--- src/rtl/fpu_uni2sp_pack_if.sv ---
// fpu_uni2sp_pack_if: operand/result handshake bundle for the unified-to-single packer
interface fpu_uni2sp_pack_if;
  logic        din_uni_y_sgn;
  logic [5:0]  din_uni_y_exp;
  logic [21:0] din_uni_y_man_dn;
  logic        din_valid;
  logic        din_ready;
  logic [31:0] dout_sp;
  logic        dout_valid;
  logic        dout_ready;
  logic        busy;
  modport master (
    output din_uni_y_sgn, din_uni_y_exp, din_uni_y_man_dn, din_valid, dout_ready,
    input  din_ready, dout_sp, dout_valid, busy
  );
  modport slave (
    input  din_uni_y_sgn, din_uni_y_exp, din_uni_y_man_dn, din_valid, dout_ready,
    output din_ready, dout_sp, dout_valid, busy
  );
endinterface

--- src/rtl/fpu_uni2sp_pack.sv ---
// fpu_uni2sp_pack: normalises a unified-format FPALU result over several cycles and packs it as IEEE single
module fpu_uni2sp_pack #(
  parameter int UNI_BIAS   = 31,
  parameter int SP_BIAS    = 127,
  parameter int SHIFT_STEP = 4
) (
  input logic                clk,
  input logic                rst_n,
  fpu_uni2sp_pack_if.slave   bus
);
  localparam logic [8:0] BIAS_D = 9'(SP_BIAS - UNI_BIAS);
  localparam logic [8:0] STEP9  = 9'(SHIFT_STEP);
  typedef enum logic [1:0] {IDLE, NORM, DONE} state_t;
  state_t      state;
  logic        s;
  logic [8:0]  e;
  logic [21:0] m;
  logic [31:0] sp_q;
  logic        v_q;
  logic        top_zero;
  assign top_zero       = (m >> (22 - SHIFT_STEP)) == '0;
  assign bus.din_ready  = state == IDLE;
  assign bus.busy       = state != IDLE;
  assign bus.dout_sp    = sp_q;
  assign bus.dout_valid = v_q;
  // capture operand, shift the lead bit up to m[21] in coarse then fine steps, hold result until taken
  always_ff @(posedge clk or negedge rst_n) begin
    if (!rst_n) begin
      state <= IDLE;
      s     <= 1'b0;
      e     <= '0;
      m     <= '0;
      sp_q  <= '0;
      v_q   <= 1'b0;
    end else begin
      case (state)
        IDLE: if (bus.din_valid) begin
          s     <= bus.din_uni_y_sgn;
          m     <= bus.din_uni_y_man_dn;
          e     <= {3'b000, bus.din_uni_y_exp} + BIAS_D;
          state <= NORM;
        end
        NORM: if (m == '0) begin
          sp_q  <= {s, 31'b0};
          v_q   <= 1'b1;
          state <= DONE;
        end else if (m[21]) begin
          sp_q  <= {s, e[7:0], m[20:0], 2'b00};
          v_q   <= 1'b1;
          state <= DONE;
        end else if (top_zero && e > STEP9) begin
          m <= m << SHIFT_STEP;
          e <= e - STEP9;
        end else if (e > 9'd1) begin
          m <= m << 1;
          e <= e - 9'd1;
        end else begin
          sp_q  <= {s, 31'b0};
          v_q   <= 1'b1;
          state <= DONE;
        end
        DONE: if (bus.dout_ready) begin
          v_q   <= 1'b0;
          state <= IDLE;
        end
        default: state <= IDLE;
      endcase
    end
  end
endmodule

--- src/flat_wrapper.sv ---
// flat-port wrapper written by rule: the top's interface ports become plain ports
module fpu_uni2sp_pack_flat 
#(
  parameter int UNI_BIAS   = 31,
  parameter int SP_BIAS    = 127,
  parameter int SHIFT_STEP = 4
)
  (clk, rst_n, bus_din_uni_y_sgn, bus_din_uni_y_exp, bus_din_uni_y_man_dn, bus_din_valid, bus_dout_ready, bus_din_ready, bus_dout_sp, bus_dout_valid, bus_busy);
  fpu_uni2sp_pack_if bus_i ();
  input logic clk;
  input logic rst_n;
  input wire logic [$bits(bus_i.din_uni_y_sgn)-1:0] bus_din_uni_y_sgn;
  input wire logic [$bits(bus_i.din_uni_y_exp)-1:0] bus_din_uni_y_exp;
  input wire logic [$bits(bus_i.din_uni_y_man_dn)-1:0] bus_din_uni_y_man_dn;
  input wire logic [$bits(bus_i.din_valid)-1:0] bus_din_valid;
  input wire logic [$bits(bus_i.dout_ready)-1:0] bus_dout_ready;
  output wire logic [$bits(bus_i.din_ready)-1:0] bus_din_ready;
  output wire logic [$bits(bus_i.dout_sp)-1:0] bus_dout_sp;
  output wire logic [$bits(bus_i.dout_valid)-1:0] bus_dout_valid;
  output wire logic [$bits(bus_i.busy)-1:0] bus_busy;
  assign bus_i.din_uni_y_sgn = bus_din_uni_y_sgn;
  assign bus_i.din_uni_y_exp = bus_din_uni_y_exp;
  assign bus_i.din_uni_y_man_dn = bus_din_uni_y_man_dn;
  assign bus_i.din_valid = bus_din_valid;
  assign bus_i.dout_ready = bus_dout_ready;
  assign bus_din_ready = bus_i.din_ready;
  assign bus_dout_sp = bus_i.dout_sp;
  assign bus_dout_valid = bus_i.dout_valid;
  assign bus_busy = bus_i.busy;
  fpu_uni2sp_pack #(.UNI_BIAS(UNI_BIAS), .SP_BIAS(SP_BIAS), .SHIFT_STEP(SHIFT_STEP)) u_core (.clk(clk), .rst_n(rst_n), .bus(bus_i));
endmodule
--- config.mk ---
export PLATFORM = ihp-sg13g2
export DESIGN_NAME = fpu_uni2sp_pack_flat
export DESIGN_NICKNAME = d
export VERILOG_FILES = /design/src/rtl/fpu_uni2sp_pack_if.sv /design/src/rtl/fpu_uni2sp_pack.sv /design/src/flat_wrapper.sv
export SDC_FILE = /design/constraint.sdc
export NUM_CORES = 1
export LEC_CHECK = 0
export BUFFER_PORTS_ARGS = -buffer_cell sg13g2_buf_2
export CAP_MARGIN = 10
export CORE_AREA = 30 30 135 138
export CTS_CLUSTER_DIAMETER = 80
export DETAILED_ROUTE_END_ITERATION = 8
export DIE_AREA = 0 0 165 168
export PLACE_DENSITY = 0.8
export SYNTH_ARGS = -nofsm -noshare
export SYNTH_HDL_FRONTEND = slang
export SYNTH_SLANG_ARGS = --single-unit
--- constraint.sdc ---
create_clock -name clk -period 2.6 [get_ports clk]
set_input_delay 0.13 -clock clk [delete_from_list [all_inputs] [get_ports clk]]
set_output_delay 0.13 -clock clk [all_outputs]
set_load 0.005 [all_outputs]
[Yosys cells after proc, flatten, opt, wreduce, memory -nomap -nowiden]
Cells that the tools add are included.
Word-level totals
  logic and storage cells: 65
  output and inout port bits: 35
  register bits: 67
Operators by class
  equal/unequal tests: 11
  reductions and logical operators: 13
  multiplexer cells: 29
  $add $sub $neg: 3
  magnitude comparators: 2
Operators by type and width (number)
  $mux W32: 4
  $mux W22: 5
  $mux W9: 5
  $logic_not A22 Y1: 2
  $pmux W22 S2: 1
  $pmux W9 S2: 1
  $mux W2: 6
  $gt A9 B1 Y1 const B: 1
  $gt A9 B3 Y1 const B: 1
  $ne A3 B1 Y1 const B: 3
  $sub A9 B1 Y9 const B: 1
  $sub A9 B3 Y9 const B: 1
  $add A6 B7 Y8 const B: 1
  $ne A2 B2 Y1 const B: 4
  $ne A4 B2 Y1 const B: 2
  $reduce_and A4 Y1: 2
  $pmux W2 S3: 1
  $reduce_and A3 Y1: 2
  $reduce_bool A2 Y1: 3
  $mux W1: 5
  $reduce_and A5 Y1: 1
  $eq A2 B1 Y1 const B: 1
  $eq A2 B2 Y1 const B: 1
  $logic_not A2 Y1: 1
  other kinds (3): 3

[Longest topological paths before layout]
Gate-level depths: netlist of run 1.
  depth in word-level cells: 6
  gate-level depth with buffers: 8

[Worst setup path before layout of run 1]
No wires, ideal clock.
  path type: register to register
  start point: register u_core.e[6]
  end point: register u_core.m[15]
  data arrival time: 1.168 ns
  slack: 1.309 ns
  cell stages (with the launch flop): 8
  cell sequence: dfrbpq_1 > nor4_2 > and3_2 > nor2_2 > nor3_2 > buf_8 > a221oi_1 > a21oi_1
On the way
  cells in the longest elaborated chain, start to end: 6
Ends and longest elaborated chain
  start, declared: line fpu_uni2sp_pack.sv:16  | logic [8:0] e;
  start signal, assigned: line fpu_uni2sp_pack.sv:40  | e <= {3'b000, bus.din_uni_y_exp} + BIAS_D;
  start signal, assigned: line fpu_uni2sp_pack.sv:53  | e <= e - STEP9;
  start signal, assigned: line fpu_uni2sp_pack.sv:56  | e <= e - 9'd1;
  $gt A9 B3 Y1: line fpu_uni2sp_pack.sv:51  | end else if (top_zero && e > STEP9) begin
  $logic_and A1 B1 Y1: line fpu_uni2sp_pack.sv:51
  $mux W22: line fpu_uni2sp_pack.sv:51
  $mux W22: line fpu_uni2sp_pack.sv:47  | end else if (m[21]) begin
  $mux W22: line fpu_uni2sp_pack.sv:43  | NORM: if (m == '0) begin
  $pmux W22 S2: line fpu_uni2sp_pack.sv:36  | case (state)
  end signal, assigned: line fpu_uni2sp_pack.sv:39  | m <= bus.din_uni_y_man_dn;
  end signal, assigned: line fpu_uni2sp_pack.sv:52  | m <= m << SHIFT_STEP;
  end signal, assigned: line fpu_uni2sp_pack.sv:55  | m <= m << 1;
  end, declared: line fpu_uni2sp_pack.sv:17  | logic [21:0] m;
Parallel ways exist; a longest one is shown, timed or not. The select of a mux whose other input is x is not followed.
A chain may end at the register's enable or synchronous reset.

[Worst setup path in the final report of run 1]
  start point: register u_core.m[21]
  end point: register u_core.sp_q[12] (netlist: u_core.bus.dout_sp[12])
On the way
  cells in the longest elaborated chain, start to end: 4
Ends and longest elaborated chain
  $logic_not A22 Y1: line fpu_uni2sp_pack.sv:21  | assign top_zero = (m >> (22 - SHIFT_STEP)) == '0;
  $logic_and A1 B1 Y1: line fpu_uni2sp_pack.sv:51
  $ne A3 B1 Y1 (no source line)
  $reduce_and A3 Y1 (no source line)
  end signal, assigned: line fpu_uni2sp_pack.sv:44  | sp_q <= {s, 31'b0};
  end signal, assigned: line fpu_uni2sp_pack.sv:48  | sp_q <= {s, e[7:0], m[20:0], 2'b00};
  end signal, assigned: line fpu_uni2sp_pack.sv:58  | sp_q <= {s, 31'b0};
  end, declared: line fpu_uni2sp_pack.sv:18  | logic [31:0] sp_q;
Parallel ways exist; a longest one is shown, timed or not.

==> impl_results.rst, run 1 <==
.. list-table::
   :header-rows: 1

   * - Metric
     - Value
   * - Startpoint type of the worst setup path
     - flip-flop
   * - Mapped Area
     - 0.00593 mm^2
   * - Register-to-register path setup slack
     - between 800 and 900 ps
   * - Routed length per instance
     - 26.9 um
   * - Overflow left after global routing
     - 0
   * - Launch point of the worst reg-to-reg path
     - u_core.m[21]
   * - Clock-pin slew reported for the worst setup and hold paths after clock tree synthesis
     - 30 ps
   * - Die height
     - 168 um
   * - Sinks on the clock net
     - between 60 and 70
   * - Summed negative setup slack over all endpoints
     - 0 ps
   * - Post-detail-place hpwl
     - 9910 um
   * - Synth top area share
     - 0.537
   * - Post-layout utilization of the core
     - 0.640
   * - Wire length reported by the detailed router
     - 12300 um
   * - Max-cap viol count
     - 0
   * - Unique masters post-synth
     - 32
   * - Number of max-fanout violations in the final report
     - 1
   * - Average vias per placed instance
     - 6.26
   * - Vias in the first global route
     - ~2900
   * - Die area
     - 0.0277 mm^2
   * - Starting DRC count in detailed routing
     - 202
   * - Data arrival time at the worst-slack endpoint
     - 2010 ps
   * - Filler cell count in the final layout
     - 564
   * - Leakage power
     - 294 nW
   * - Top cell type by total area after synthesis
     - sg13g2_dfrbpq_1
   * - Horizontal die dimension
     - 165 um
   * - FF/Latch Area
     - 0.00318 mm^2
   * - Area taken by multi-input logic gates
     - between 0.002 and 0.0025 mm^2
   * - Endpoints failing setup
     - 0
   * - Post-route cell area
     - approximately 0.0071 mm^2
   * - Core footprint
     - about 0.011 mm^2
   * - Type of destination of the critical path
     - flip-flop
   * - Number of remaining DRC errors
     - 0
   * - End of the critical path
     - u_core.bus.dout_sp[12]
   * - # nets final
     - 475
   * - Depth of the most critical reg-to-reg path
     - 8
   * - Largest buffer count on any clock path
     - 2
   * - Well-Tap Cells
     - 0
   * - Worst skew pair latency
     - approximately 340 ps
   * - Post-route clock skew
     - roughly 5.6 ps
   * - Post-CTS Resized
     - 0
   * - Final weighted congestion in routability-driven placement
     - 0.536
   * - Cell area after placement
     - 0.00654 mm^2
   * - Total count of max-transition violations in the final report
     - 0
   * - Total CTS buffers
     - 17
   * - Fraction of final layout cells with drive strength greater than 1
     - 0.193
   * - Number of synthesized register bits
     - 65
   * - Type of the worst setup path
     - reg2reg
   * - Placement row count
     - 28
   * - Clock tree from TritonCTS
     - built
   * - Synth-to-Final Area Change
     - 19.5%
   * - Maximum level of the CTS H-tree
     - 4
   * - Max Fanout on Critical Path
     - 8
   * - Pin count of the biggest net entering global routing
     - 17
   * - Antenna violations before repair
     - 0
   * - Pre-antenna DRT Iters
     - 4
   * - Fin crit share
     - 0.690
   * - Io pins
     - 68
   * - Number of nets with antenna violations after routing
     - 0
   * - Maximum frequency from static timing analysis
     - 557 MHz
   * - Peak supply drop
     - around 0.0060 V
   * - Capture point of the worst reg-to-reg path
     - u_core.bus.dout_sp[12]
   * - Hold WC Path Type
     - in2reg
   * - Starting density of the core
     - 0.535
   * - Number of I/O port buffers
     - 65
   * - Setup repair after global routing missed its margin
     - no
   * - Syn. warnings
     - 1
   * - Hold bufs inserted after CTS
     - 4
   * - Violated checks
     - max-fanout violations
   * - Top flip-flop cell by instance count after synthesis
     - sg13g2_dfrbpq_1
   * - Final period demand of the worst path
     - 1790 ps
   * - Final hold violation count
     - 0
   * - Clk root buf
     - sg13g2_buf_4
   * - Main area contributors after synthesis
     - sg13g2_dfrbpq_1 (54%), sg13g2_and2_1 (7.3%), sg13g2_a21o_1 (7.3%), sg13g2_a21oi_1 (4.9%), sg13g2_a221oi_1 (4.9%)
   * - Most common cell in the synthesized netlist
     - sg13g2_dfrbpq_1
   * - Setup Buffers After CTS
     - 0
   * - Actual slew at the worst max-slew pin
     - between 300 and 400 ps
   * - Global router's overall resource usage
     - 0.0614
   * - Final worst hold slack
     - 27.5 ps
   * - # diodes
     - 0
   * - Average footprint of a synthesized cell
     - 17.6 um^2
   * - Global-route wire length before repair
     - ~19000 um
   * - Run status
     - complete, but fails checks
   * - Sequential share of the synthesized area
     - 0.537
   * - Relative slew slack
     - 0.853
   * - Top post-synthesis cells by count
     - sg13g2_dfrbpq_1 (65), sg13g2_and2_1 (48), sg13g2_a21o_1 (34), sg13g2_a21oi_1 (32), sg13g2_nor2_1 (27)
   * - Total number of vias
     - roughly 2800
   * - Power per cell area
     - 589 mW/mm^2
   * - Total design power
     - roughly 0.0042 W
   * - Instance count of the mapped netlist
     - 337
   * - Required @ worst endpoint
     - 2820 ps
   * - Start point of the critical path
     - u_core.m[21]
[final cells by class]
cell class | instances | area share
Sequential cell | 65 | 0.450
Timing Repair Buffer | 107 | 0.131
Inverter | 11 | 0.00845
Multi-Input combinational cell | 238 | 0.342
Tie cell | 2 | 0.00205
Clock buffer | 17 | 0.0553
Clock inverter | 15 | 0.0115
[critical path, cell delays in order (launching register included)]
cell and delay (ps):
sg13g2_dfrbpq_1 230, sg13g2_nor4_1 300, sg13g2_and4_1 220, sg13g2_and2_1 120, sg13g2_o21ai_1 210, sg13g2_buf_1 160
sg13g2_buf_1 140, sg13g2_buf_1 150, sg13g2_a21o_1 140
[logic make-up (layout without fill, tap and decap cells)]
logic type | count (synthesis) | in the layout | synth area share
compound gates | 107 | 107 | 0.204
mux | 3 | 3 | 0.00918
buf+inv | 33 | 150 | 0.0536
flops | 65 | 65 | 0.537
other cells | 1 | 2 | 0.00122
simple gates | 128 | 128 | 0.195
[routing by layer]
layer   up-vias  wire length, um  global-route usage
Metal5        -                0                   0
Metal4        0              446             0.00338
Metal3       75             5290              0.0948
Metal2     1301             6520               0.154
Metal1     1473                -                   -
[where the power goes]
part | total, W | switching (W) | internal, W
combinational | 0.00112 | 0.000571 | 0.000544
sequential | 0.00229 | 0.000271 | 0.00202
clock | 0.000769 | 0.000289 | 0.000481
[through the flow]
| step | cells | setup slack, ps |
|---|---|---|
| after CTS | 455 | 824 |
| after global routing | 455 | 666 |
| after global placement | 419 | 906 |
| final | 455 | 806 |
| after floorplan | 338 | 1310 |
| after detailed placement | 419 | 832 |
[registers in the layout, summed over array words and instances (netlist names)]
name                   count
u_core.bus.dout_sp        30
u_core.m                  22
u_core.e                   9
u_core.state               2
u_core.bus.dout_valid      1
u_core.s                   1
[layout by cell type, fill, tap and decap left out, drive strengths merged]
cell type and count:
nand2 14, a22oi 4, o21ai 17, nor2b 2
mux2 3, inv 26, a21oi 32, nor3 9
nor2 29, and2 48, nor4 7, dfrbpq 65
and4 1, a221oi 20, tielo 2, or2 3
or4 3, a21o 34, and3 2, dlygate4sd3 4
nand2b 7, nand3 2, nand3b 1, buf 120
[worst min-delay path by stage]
stage / startpoint / to / cells past startpoint
floorplan: bus_dout_ready / u_core.bus.dout_valid / 1
global placement: bus_dout_ready / u_core.bus.dout_valid / 2
detailed placement: bus_dout_ready / u_core.bus.dout_valid / 2
CTS: bus_din_uni_y_man_dn[3] / u_core.m[3] / 3
global route: bus_din_uni_y_exp[0] / u_core.e[0] / 3
finish: bus_din_uni_y_man_dn[2] / u_core.m[2] / 3
Note: power is estimated with default switching activity, not from simulation.
==> run 2: changes to the inputs <==
--- a/config.mk
+++ b/config.mk
@@ -7,11 +7,11 @@
 export LEC_CHECK = 0
 export BUFFER_PORTS_ARGS = -buffer_cell sg13g2_buf_2
 export CAP_MARGIN = 10
-export CORE_AREA = 30 30 135 138
+export CORE_AREA = 30 30 140 143
 export CTS_CLUSTER_DIAMETER = 80
 export DETAILED_ROUTE_END_ITERATION = 8
-export DIE_AREA = 0 0 165 168
-export PLACE_DENSITY = 0.8
+export DIE_AREA = 0 0 170 173
+export PLACE_DENSITY = 0.77
 export SYNTH_ARGS = -nofsm -noshare
 export SYNTH_HDL_FRONTEND = slang
 export SYNTH_SLANG_ARGS = --single-unit
==> constraint.sdc (replaced) <==
create_clock -name clk -period 1.45 [get_ports clk]
set_input_delay 0.0725 -clock clk [delete_from_list [all_inputs] [get_ports clk]]
set_output_delay 0.0725 -clock clk [all_outputs]
set_load 0.005 [all_outputs]
==> run 2 against run 1 <==
  * The flow still finishes with violations (max-fanout violations)
  * Non-clock buffer count increased by 26
  * Clock-buffer cell count unchanged
  * Flip-flop and latch count unchanged
  * Global-route usage about the same
  * Sequential share of layout area decreased by 1.9 points
  * Clock power increased by 81%
  * Via count increased by 4.0%
  * Sequential power increased by 77%
  * Combinational power increased by 100%
  * Register-to-register slack got worse by 710 ps
==> impl_results.rst, run 2 (synthesized netlist as in run 1, its figures left out) <==
.. list-table::
   :header-rows: 1

   * - Metric
     - Value
   * - Run status
     - complete, but fails checks
   * - Violated checks
     - max-fanout violations
   * - Required @ worst endpoint
     - 1670 ps
   * - Actual slew at the worst max-slew pin
     - 249 ps
   * - Vias in the first global route
     - 3010
   * - Sinks on the clock net
     - 65
   * - Synth-to-Final Area Change
     - 24.8%
   * - Startpoint type of the worst setup path
     - flip-flop
   * - Placed cell count
     - 436
   * - Number of instances on the worst hold path
     - 3
   * - Cell breakdown of the critical path
     - nor4_2 -> buf_2 -> and3_1 -> a221oi_1 -> buf_1 -> buf_1 -> o21ai_1 -> a21o_1
   * - Total number of vias
     - 2963
   * - Max reg flops
     - 30
   * - Data arrival time at the worst-slack endpoint
     - 1570 ps
   * - Number of remaining DRC errors
     - 0
   * - Placement row count
     - 29
   * - Leakage power
     - 336 nW
   * - Commonest non-fill, non-tap cells in the layout
     - sg13g2_buf_2 (77), sg13g2_dfrbpq_1 (65), sg13g2_and2_1 (48)
   * - Power per cell area
     - 1040 mW/mm^2
   * - Clk root buf
     - sg13g2_buf_4
   * - Setup repair after global routing missed its margin
     - no
   * - Io pins
     - 68
   * - Wire length reported by the detailed router
     - 13100 um
   * - Worst path buffer plus inverter count
     - 3
   * - Final period demand of the worst path
     - between 1000 and 1500 ps
   * - Peak supply drop
     - between 0.01 and 0.015 V
   * - FF/Latch Area
     - about 0.0032 mm^2
   * - Depth of the most critical reg-to-reg path
     - 8
   * - Horizontal die dimension
     - between 150 and 200 um
   * - # diodes
     - 0
   * - Fin crit share
     - 0.932
   * - Maximum frequency from static timing analysis
     - 740 MHz
   * - Max-cap viol count
     - 0
   * - Post-detail-place hpwl
     - 10200 um
   * - Number of max-fanout violations in the final report
     - 1
   * - Final hold violation count
     - 0
   * - Library cell contributing the largest single delay on the critical path
     - sg13g2_dfrbpq_1
   * - Crit. path cell count
     - 8
   * - Filler-free cell count of the finished design
     - about 480
   * - Post-route clock skew
     - around 2.6 ps
   * - Starting DRC count in detailed routing
     - 228
   * - Filler cell count in the final layout
     - 628
   * - # nets final
     - 501
   * - Well-Tap Cells
     - 0
   * - Max Fanout on Critical Path
     - 7
   * - Starting density of the core
     - 0.494
   * - Relative slew slack
     - 0.901
   * - Pin count of the biggest net entering global routing
     - 17
   * - Maximum level of the CTS H-tree
     - 4
   * - Average vias per placed instance
     - just over 6
   * - Pre-antenna DRT Iters
     - 4
   * - Total count of max-transition violations in the final report
     - 0
   * - Die area
     - between 0.02 and 0.03 mm^2
   * - Type of destination of the critical path
     - flip-flop
   * - Summed negative setup slack over all endpoints
     - 0 ps
   * - Endpoints failing setup
     - 0
   * - Type of the worst setup path
     - reg2reg
   * - Cell type with the highest occurrence count on the critical path
     - sg13g2_buf_1
   * - Clock-pin slew reported for the worst setup and hold paths after clock tree synthesis
     - approximately 30 ps
   * - Die height
     - roughly 170 um
   * - Worst path top cell family by delay
     - buffers and inverters
   * - Global-route wire length before repair
     - approximately 20000 um
   * - Worst skew pair latency
     - 330 ps
   * - Largest buffer count on any clock path
     - 2
   * - Core footprint
     - roughly 0.012 mm^2
   * - Number of nets with antenna violations after routing
     - 0
   * - Hold WC Path Type
     - in2reg
   * - Number of I/O port buffers
     - 65
   * - Total CTS buffers
     - 17
   * - Final weighted congestion in routability-driven placement
     - around 0.52
   * - Antenna violations before repair
     - 0
   * - Global router's overall resource usage
     - 0.0616
   * - Routed length per instance
     - approximately 27 um
   * - Fraction of final layout cells with drive strength greater than 1
     - 0.218
   * - Area taken by multi-input logic gates
     - approximately 0.0024 mm^2
   * - Clock tree from TritonCTS
     - built
   * - Most frequent standard cell in the layout excluding fill and tap cells
     - sg13g2_buf_2
   * - Overflow left after global routing
     - 0
   * - Maximum cell stage delay along the critical path
     - 190 ps
run 2: metrics by stage:
stage	hold WS, ps	util	area (um^2)	setup WS (ps)	power (W)
detailed placement	219	0.558	6700	32.6	0.00628
finish	22.1	0.617	7400	98.2	0.00770
global route	3.98	0.617	7400	3.36	0.00815
floorplan	141	-	5940	159	0.00533
CTS	6.65	0.611	7330	12.8	0.00770
global placement	211	0.558	6700	74.0	0.00619
run 2: worst reg2reg max path: stages, from the launching register on:
cell	delay [ps]
sg13g2_dfrbpq_1	190
sg13g2_nor4_2	170
sg13g2_buf_2	130
sg13g2_and3_1	170
sg13g2_a221oi_1	140
sg13g2_buf_1	100
sg13g2_buf_1	130
sg13g2_o21ai_1	70
sg13g2_a21o_1	120
run 2: per-layer routing:
metal	vias to the layer above	wire length [um]	track usage
Metal5	-	3	0
Metal4	2	563	0.000890
Metal3	99	5710	0.0934
Metal2	1340	6860	0.159
Metal1	1522	-	-
run 2: path summary, 6_finish.rpt:
check | start | endpoint | slack (ps)
min in group asynchronous | rst_n | u_core.bus.dout_sp[10] | 330
max in group asynchronous | rst_n | u_core.m[18] | 670
setup / recovery | u_core.e[6] | u_core.e[4] | 100
setup reg to reg | u_core.e[6] | u_core.e[4] | 100
hold / removal | bus_din_uni_y_man_dn[19] | u_core.m[19] | 20
hold reg to reg | u_core.e[8] | u_core.e[8] | 290
run 2: timing repair:
action,CTS,global route
endpoints found under the hold margin,13,1
gates resized for setup,0,8
setup buffers,0,2
endpoints found under the setup margin,0,47
hold buffers,10,1
run 2: where the power goes:
part           switching, W  total, W  internal (W)
combinational       0.00116   0.00226       0.00110
clock              0.000526   0.00139      0.000862
sequential         0.000431   0.00405       0.00362
run 2: cell type report:
type                    count  share of cell area
tie cells                   2             0.00196
inverters                  11             0.00809
multi-input cells         238               0.331
flip-flops and latches     65               0.430
clock buffers              17              0.0530
repair buffers            133               0.165
clock inverters            15              0.0110
==> run 3: changes to the inputs <==
--- a/config.mk
+++ b/config.mk
@@ -6,7 +6,7 @@
 export NUM_CORES = 1
 export LEC_CHECK = 0
 export BUFFER_PORTS_ARGS = -buffer_cell sg13g2_buf_2
-export CAP_MARGIN = 10
+export CAP_MARGIN = 20
 export CORE_AREA = 30 30 140 143
 export CTS_CLUSTER_DIAMETER = 80
 export DETAILED_ROUTE_END_ITERATION = 8
==> constraint.sdc (replaced) <==
create_clock -name clk -period 1.45 [get_ports clk]
set_input_delay 0.3625 -clock clk [delete_from_list [all_inputs] [get_ports clk]]
set_output_delay 0.3625 -clock clk [all_outputs]
set_load 0.005 [all_outputs]
==> run 3 against run 2 <==
  * The run still ends with max-fanout violations unresolved
  * Combinational power hardly changed
  * Hold slack better by 160 ps
  * Critical path depth is 1 lower
  * Final area is 1.8% lower
  * Largest cell class unchanged
==> impl_results.rst, run 3 (synthesized netlist as in run 1, its figures left out) <==
.. list-table::
   :header-rows: 1

   * - Metric
     - Value
   * - Run status
     - complete, but fails checks
   * - Violated checks
     - max-fanout violations
   * - Starting density of the core
     - 0.494
   * - Global router's overall resource usage
     - 0.0593
   * - Wire length on Metal4
     - ~730 um
   * - Wire length reported by the detailed router
     - 12900 um
   * - Actual slew at the worst max-slew pin
     - 281 ps
   * - Synth-to-Final Area Change
     - 22.5%
   * - Max-cap viol count
     - 0
   * - Pre-antenna DRT Iters
     - 4
   * - Overflow left after global routing
     - 0
   * - Post-route clock skew
     - ~3.8 ps
   * - Worst skew pair latency
     - 330 ps
   * - Hold WC Path Type
     - in2reg
   * - Antenna violations before repair
     - 0
   * - Total CTS buffers
     - 17
   * - Placement row count
     - 29
   * - Start point of the critical path
     - u_core.e[7]
   * - Fraction of final layout cells with drive strength greater than 1
     - 0.215
   * - Fin crit share
     - 0.947
   * - Setup repair after global routing missed its margin
     - no
   * - Well-Tap Cells
     - 0
   * - Total number of vias
     - between 2000 and 3000
   * - Largest buffer count on any clock path
     - 2
   * - Starting DRC count in detailed routing
     - 165
   * - Io pins
     - 68
   * - Required @ worst endpoint
     - 1650 ps
   * - Sinks on the clock net
     - 65
   * - Power per cell area
     - 1050 mW/mm^2
   * - Global-route wire length before repair
     - 19800 um
   * - Max reg flops
     - 30
   * - Pin count of the biggest net entering global routing
     - 17
   * - Clk root buf
     - sg13g2_buf_4
   * - Clock-pin slew reported for the worst setup and hold paths after clock tree synthesis
     - 30 ps
   * - Routed length per instance
     - 27.2 um
   * - Highest metal layer with signal wires
     - Metal5
   * - WL Metal2
     - 6420 um
   * - Clock tree from TritonCTS
     - built
   * - Core footprint
     - 0.0120 mm^2
   * - Number of nets with antenna violations after routing
     - 0
   * - Leakage power
     - 336 nW
   * - Startpoint type of the worst setup path
     - flip-flop
   * - Data arrival time at the worst-slack endpoint
     - 1580 ps
   * - Die area
     - 0.0294 mm^2
   * - Minimum setup slack in the final design
     - 76.7 ps
   * - Maximum frequency from static timing analysis
     - 728 MHz
   * - Final weighted congestion in routability-driven placement
     - around 0.52
   * - Most frequent standard cell in the layout excluding fill and tap cells
     - sg13g2_buf_2
   * - Total count of max-transition violations in the final report
     - 0
   * - Type of destination of the critical path
     - flip-flop
   * - Number of I/O port buffers
     - 65
   * - Vias in the first global route
     - 3000
   * - Post-route cell area
     - roughly 0.0073 mm^2
   * - Final hold violation count
     - 0
   * - Cell area after placement
     - 0.00677 mm^2
   * - Number of remaining DRC errors
     - 0
   * - Type of the worst setup path
     - reg2reg
   * - Post-detail-place hpwl
     - 10400 um
   * - Maximum level of the CTS H-tree
     - 4
   * - Final period demand of the worst path
     - 1370 ps
   * - Average vias per placed instance
     - 6.11
   * - Max Fanout on Critical Path
     - 7
   * - Peak supply drop
     - 0.0110 V
   * - # diodes
     - 0
   * - Launch point of the worst reg-to-reg path
     - u_core.e[7]
   * - Relative slew slack
     - 0.888
   * - Horizontal die dimension
     - 170 um
   * - Number of instances on the worst hold path
     - 2
   * - Depth of the most critical reg-to-reg path
     - 7
   * - Hold bufs inserted after CTS
     - 0
   * - # nets final
     - 495
   * - Commonest non-fill, non-tap cells in the layout
     - sg13g2_buf_2 (72), sg13g2_dfrbpq_1 (65), sg13g2_buf_1 (50)
   * - Number of max-fanout violations in the final report
     - 1
   * - Summed negative setup slack over all endpoints
     - 0 ps
   * - Routed wire length on Metal3
     - 5740 um
   * - Post-placement worst setup slack
     - roughly 15 ps
   * - Startpoint of the most critical hold path
     - bus_dout_ready
   * - Die height
     - 173 um
   * - Endpoints failing setup
     - 0
[run 3: critical path, cell delays in order, from the launching register on]
cell and delay (ps):
sg13g2_dfrbpq_1 190, sg13g2_nor4_2 200, sg13g2_and3_2 220, sg13g2_nor2_2 60, sg13g2_nor3_2 150, sg13g2_buf_1 190
sg13g2_a221oi_1 130, sg13g2_a21oi_1 100
[run 3: worst paths after layout]
kind | to | slack [ps]
worst max-delay path | u_core.m[12] | 80
worst min-delay path | u_core.bus.dout_valid | 190
worst max register to register | u_core.m[12] | 80
worst min register to register | u_core.e[8] | 300
max in group asynchronous | u_core.bus.dout_sp[5] | 780
min in group asynchronous | u_core.bus.dout_sp[17] | 370
[run 3: cell type report]
type / instances / area (um^2)
clock buffer: 17 / 392
clock inverter: 15 / 81.6
fill: 646 / 4730
inverter: 11 / 59.9
multi-input combinational: 238 / 2430
sequential: 65 / 3180
tie: 2 / 14.5
timing repair buffer: 127 / 1100
[run 3: metal layers]
| layer | track usage | vias to the layer above |
|---|---|---|
| Metal2 | 0.145 | 1291 |
| Metal1 | - | 1502 |
| Metal4 | 0 | 3 |
| Metal3 | 0.0967 | 104 |
| Metal5 | 0 | - |
[run 3: what timing repair did]
| action | in CTS | in global routing |
|---|---|---|
| setup buffers | 0 | 0 |
| gates resized for setup | 1 | 3 |
| endpoints found under the setup margin | 1 | 16 |
| endpoints found under the hold margin | 0 | 0 |
[run 3: metrics by stage]
stage	utilization	std cells	power [W]	hold WS [ps]
2_1_floorplan	-	338	0.00533	265
3_3_place_gp	0.565	443	0.00620	284
3_5_place_dp	0.565	443	0.00630	284
4_1_cts	0.605	475	0.00771	170
5_1_grt	0.606	475	0.00810	147
6_report	0.606	475	0.00765	186
[run 3: power by group]
group	switching (W)	internal [W]
combinational	0.00114	0.00108
clock	0.000528	0.000861
sequential	0.000416	0.00362
total	0.00209	0.00556
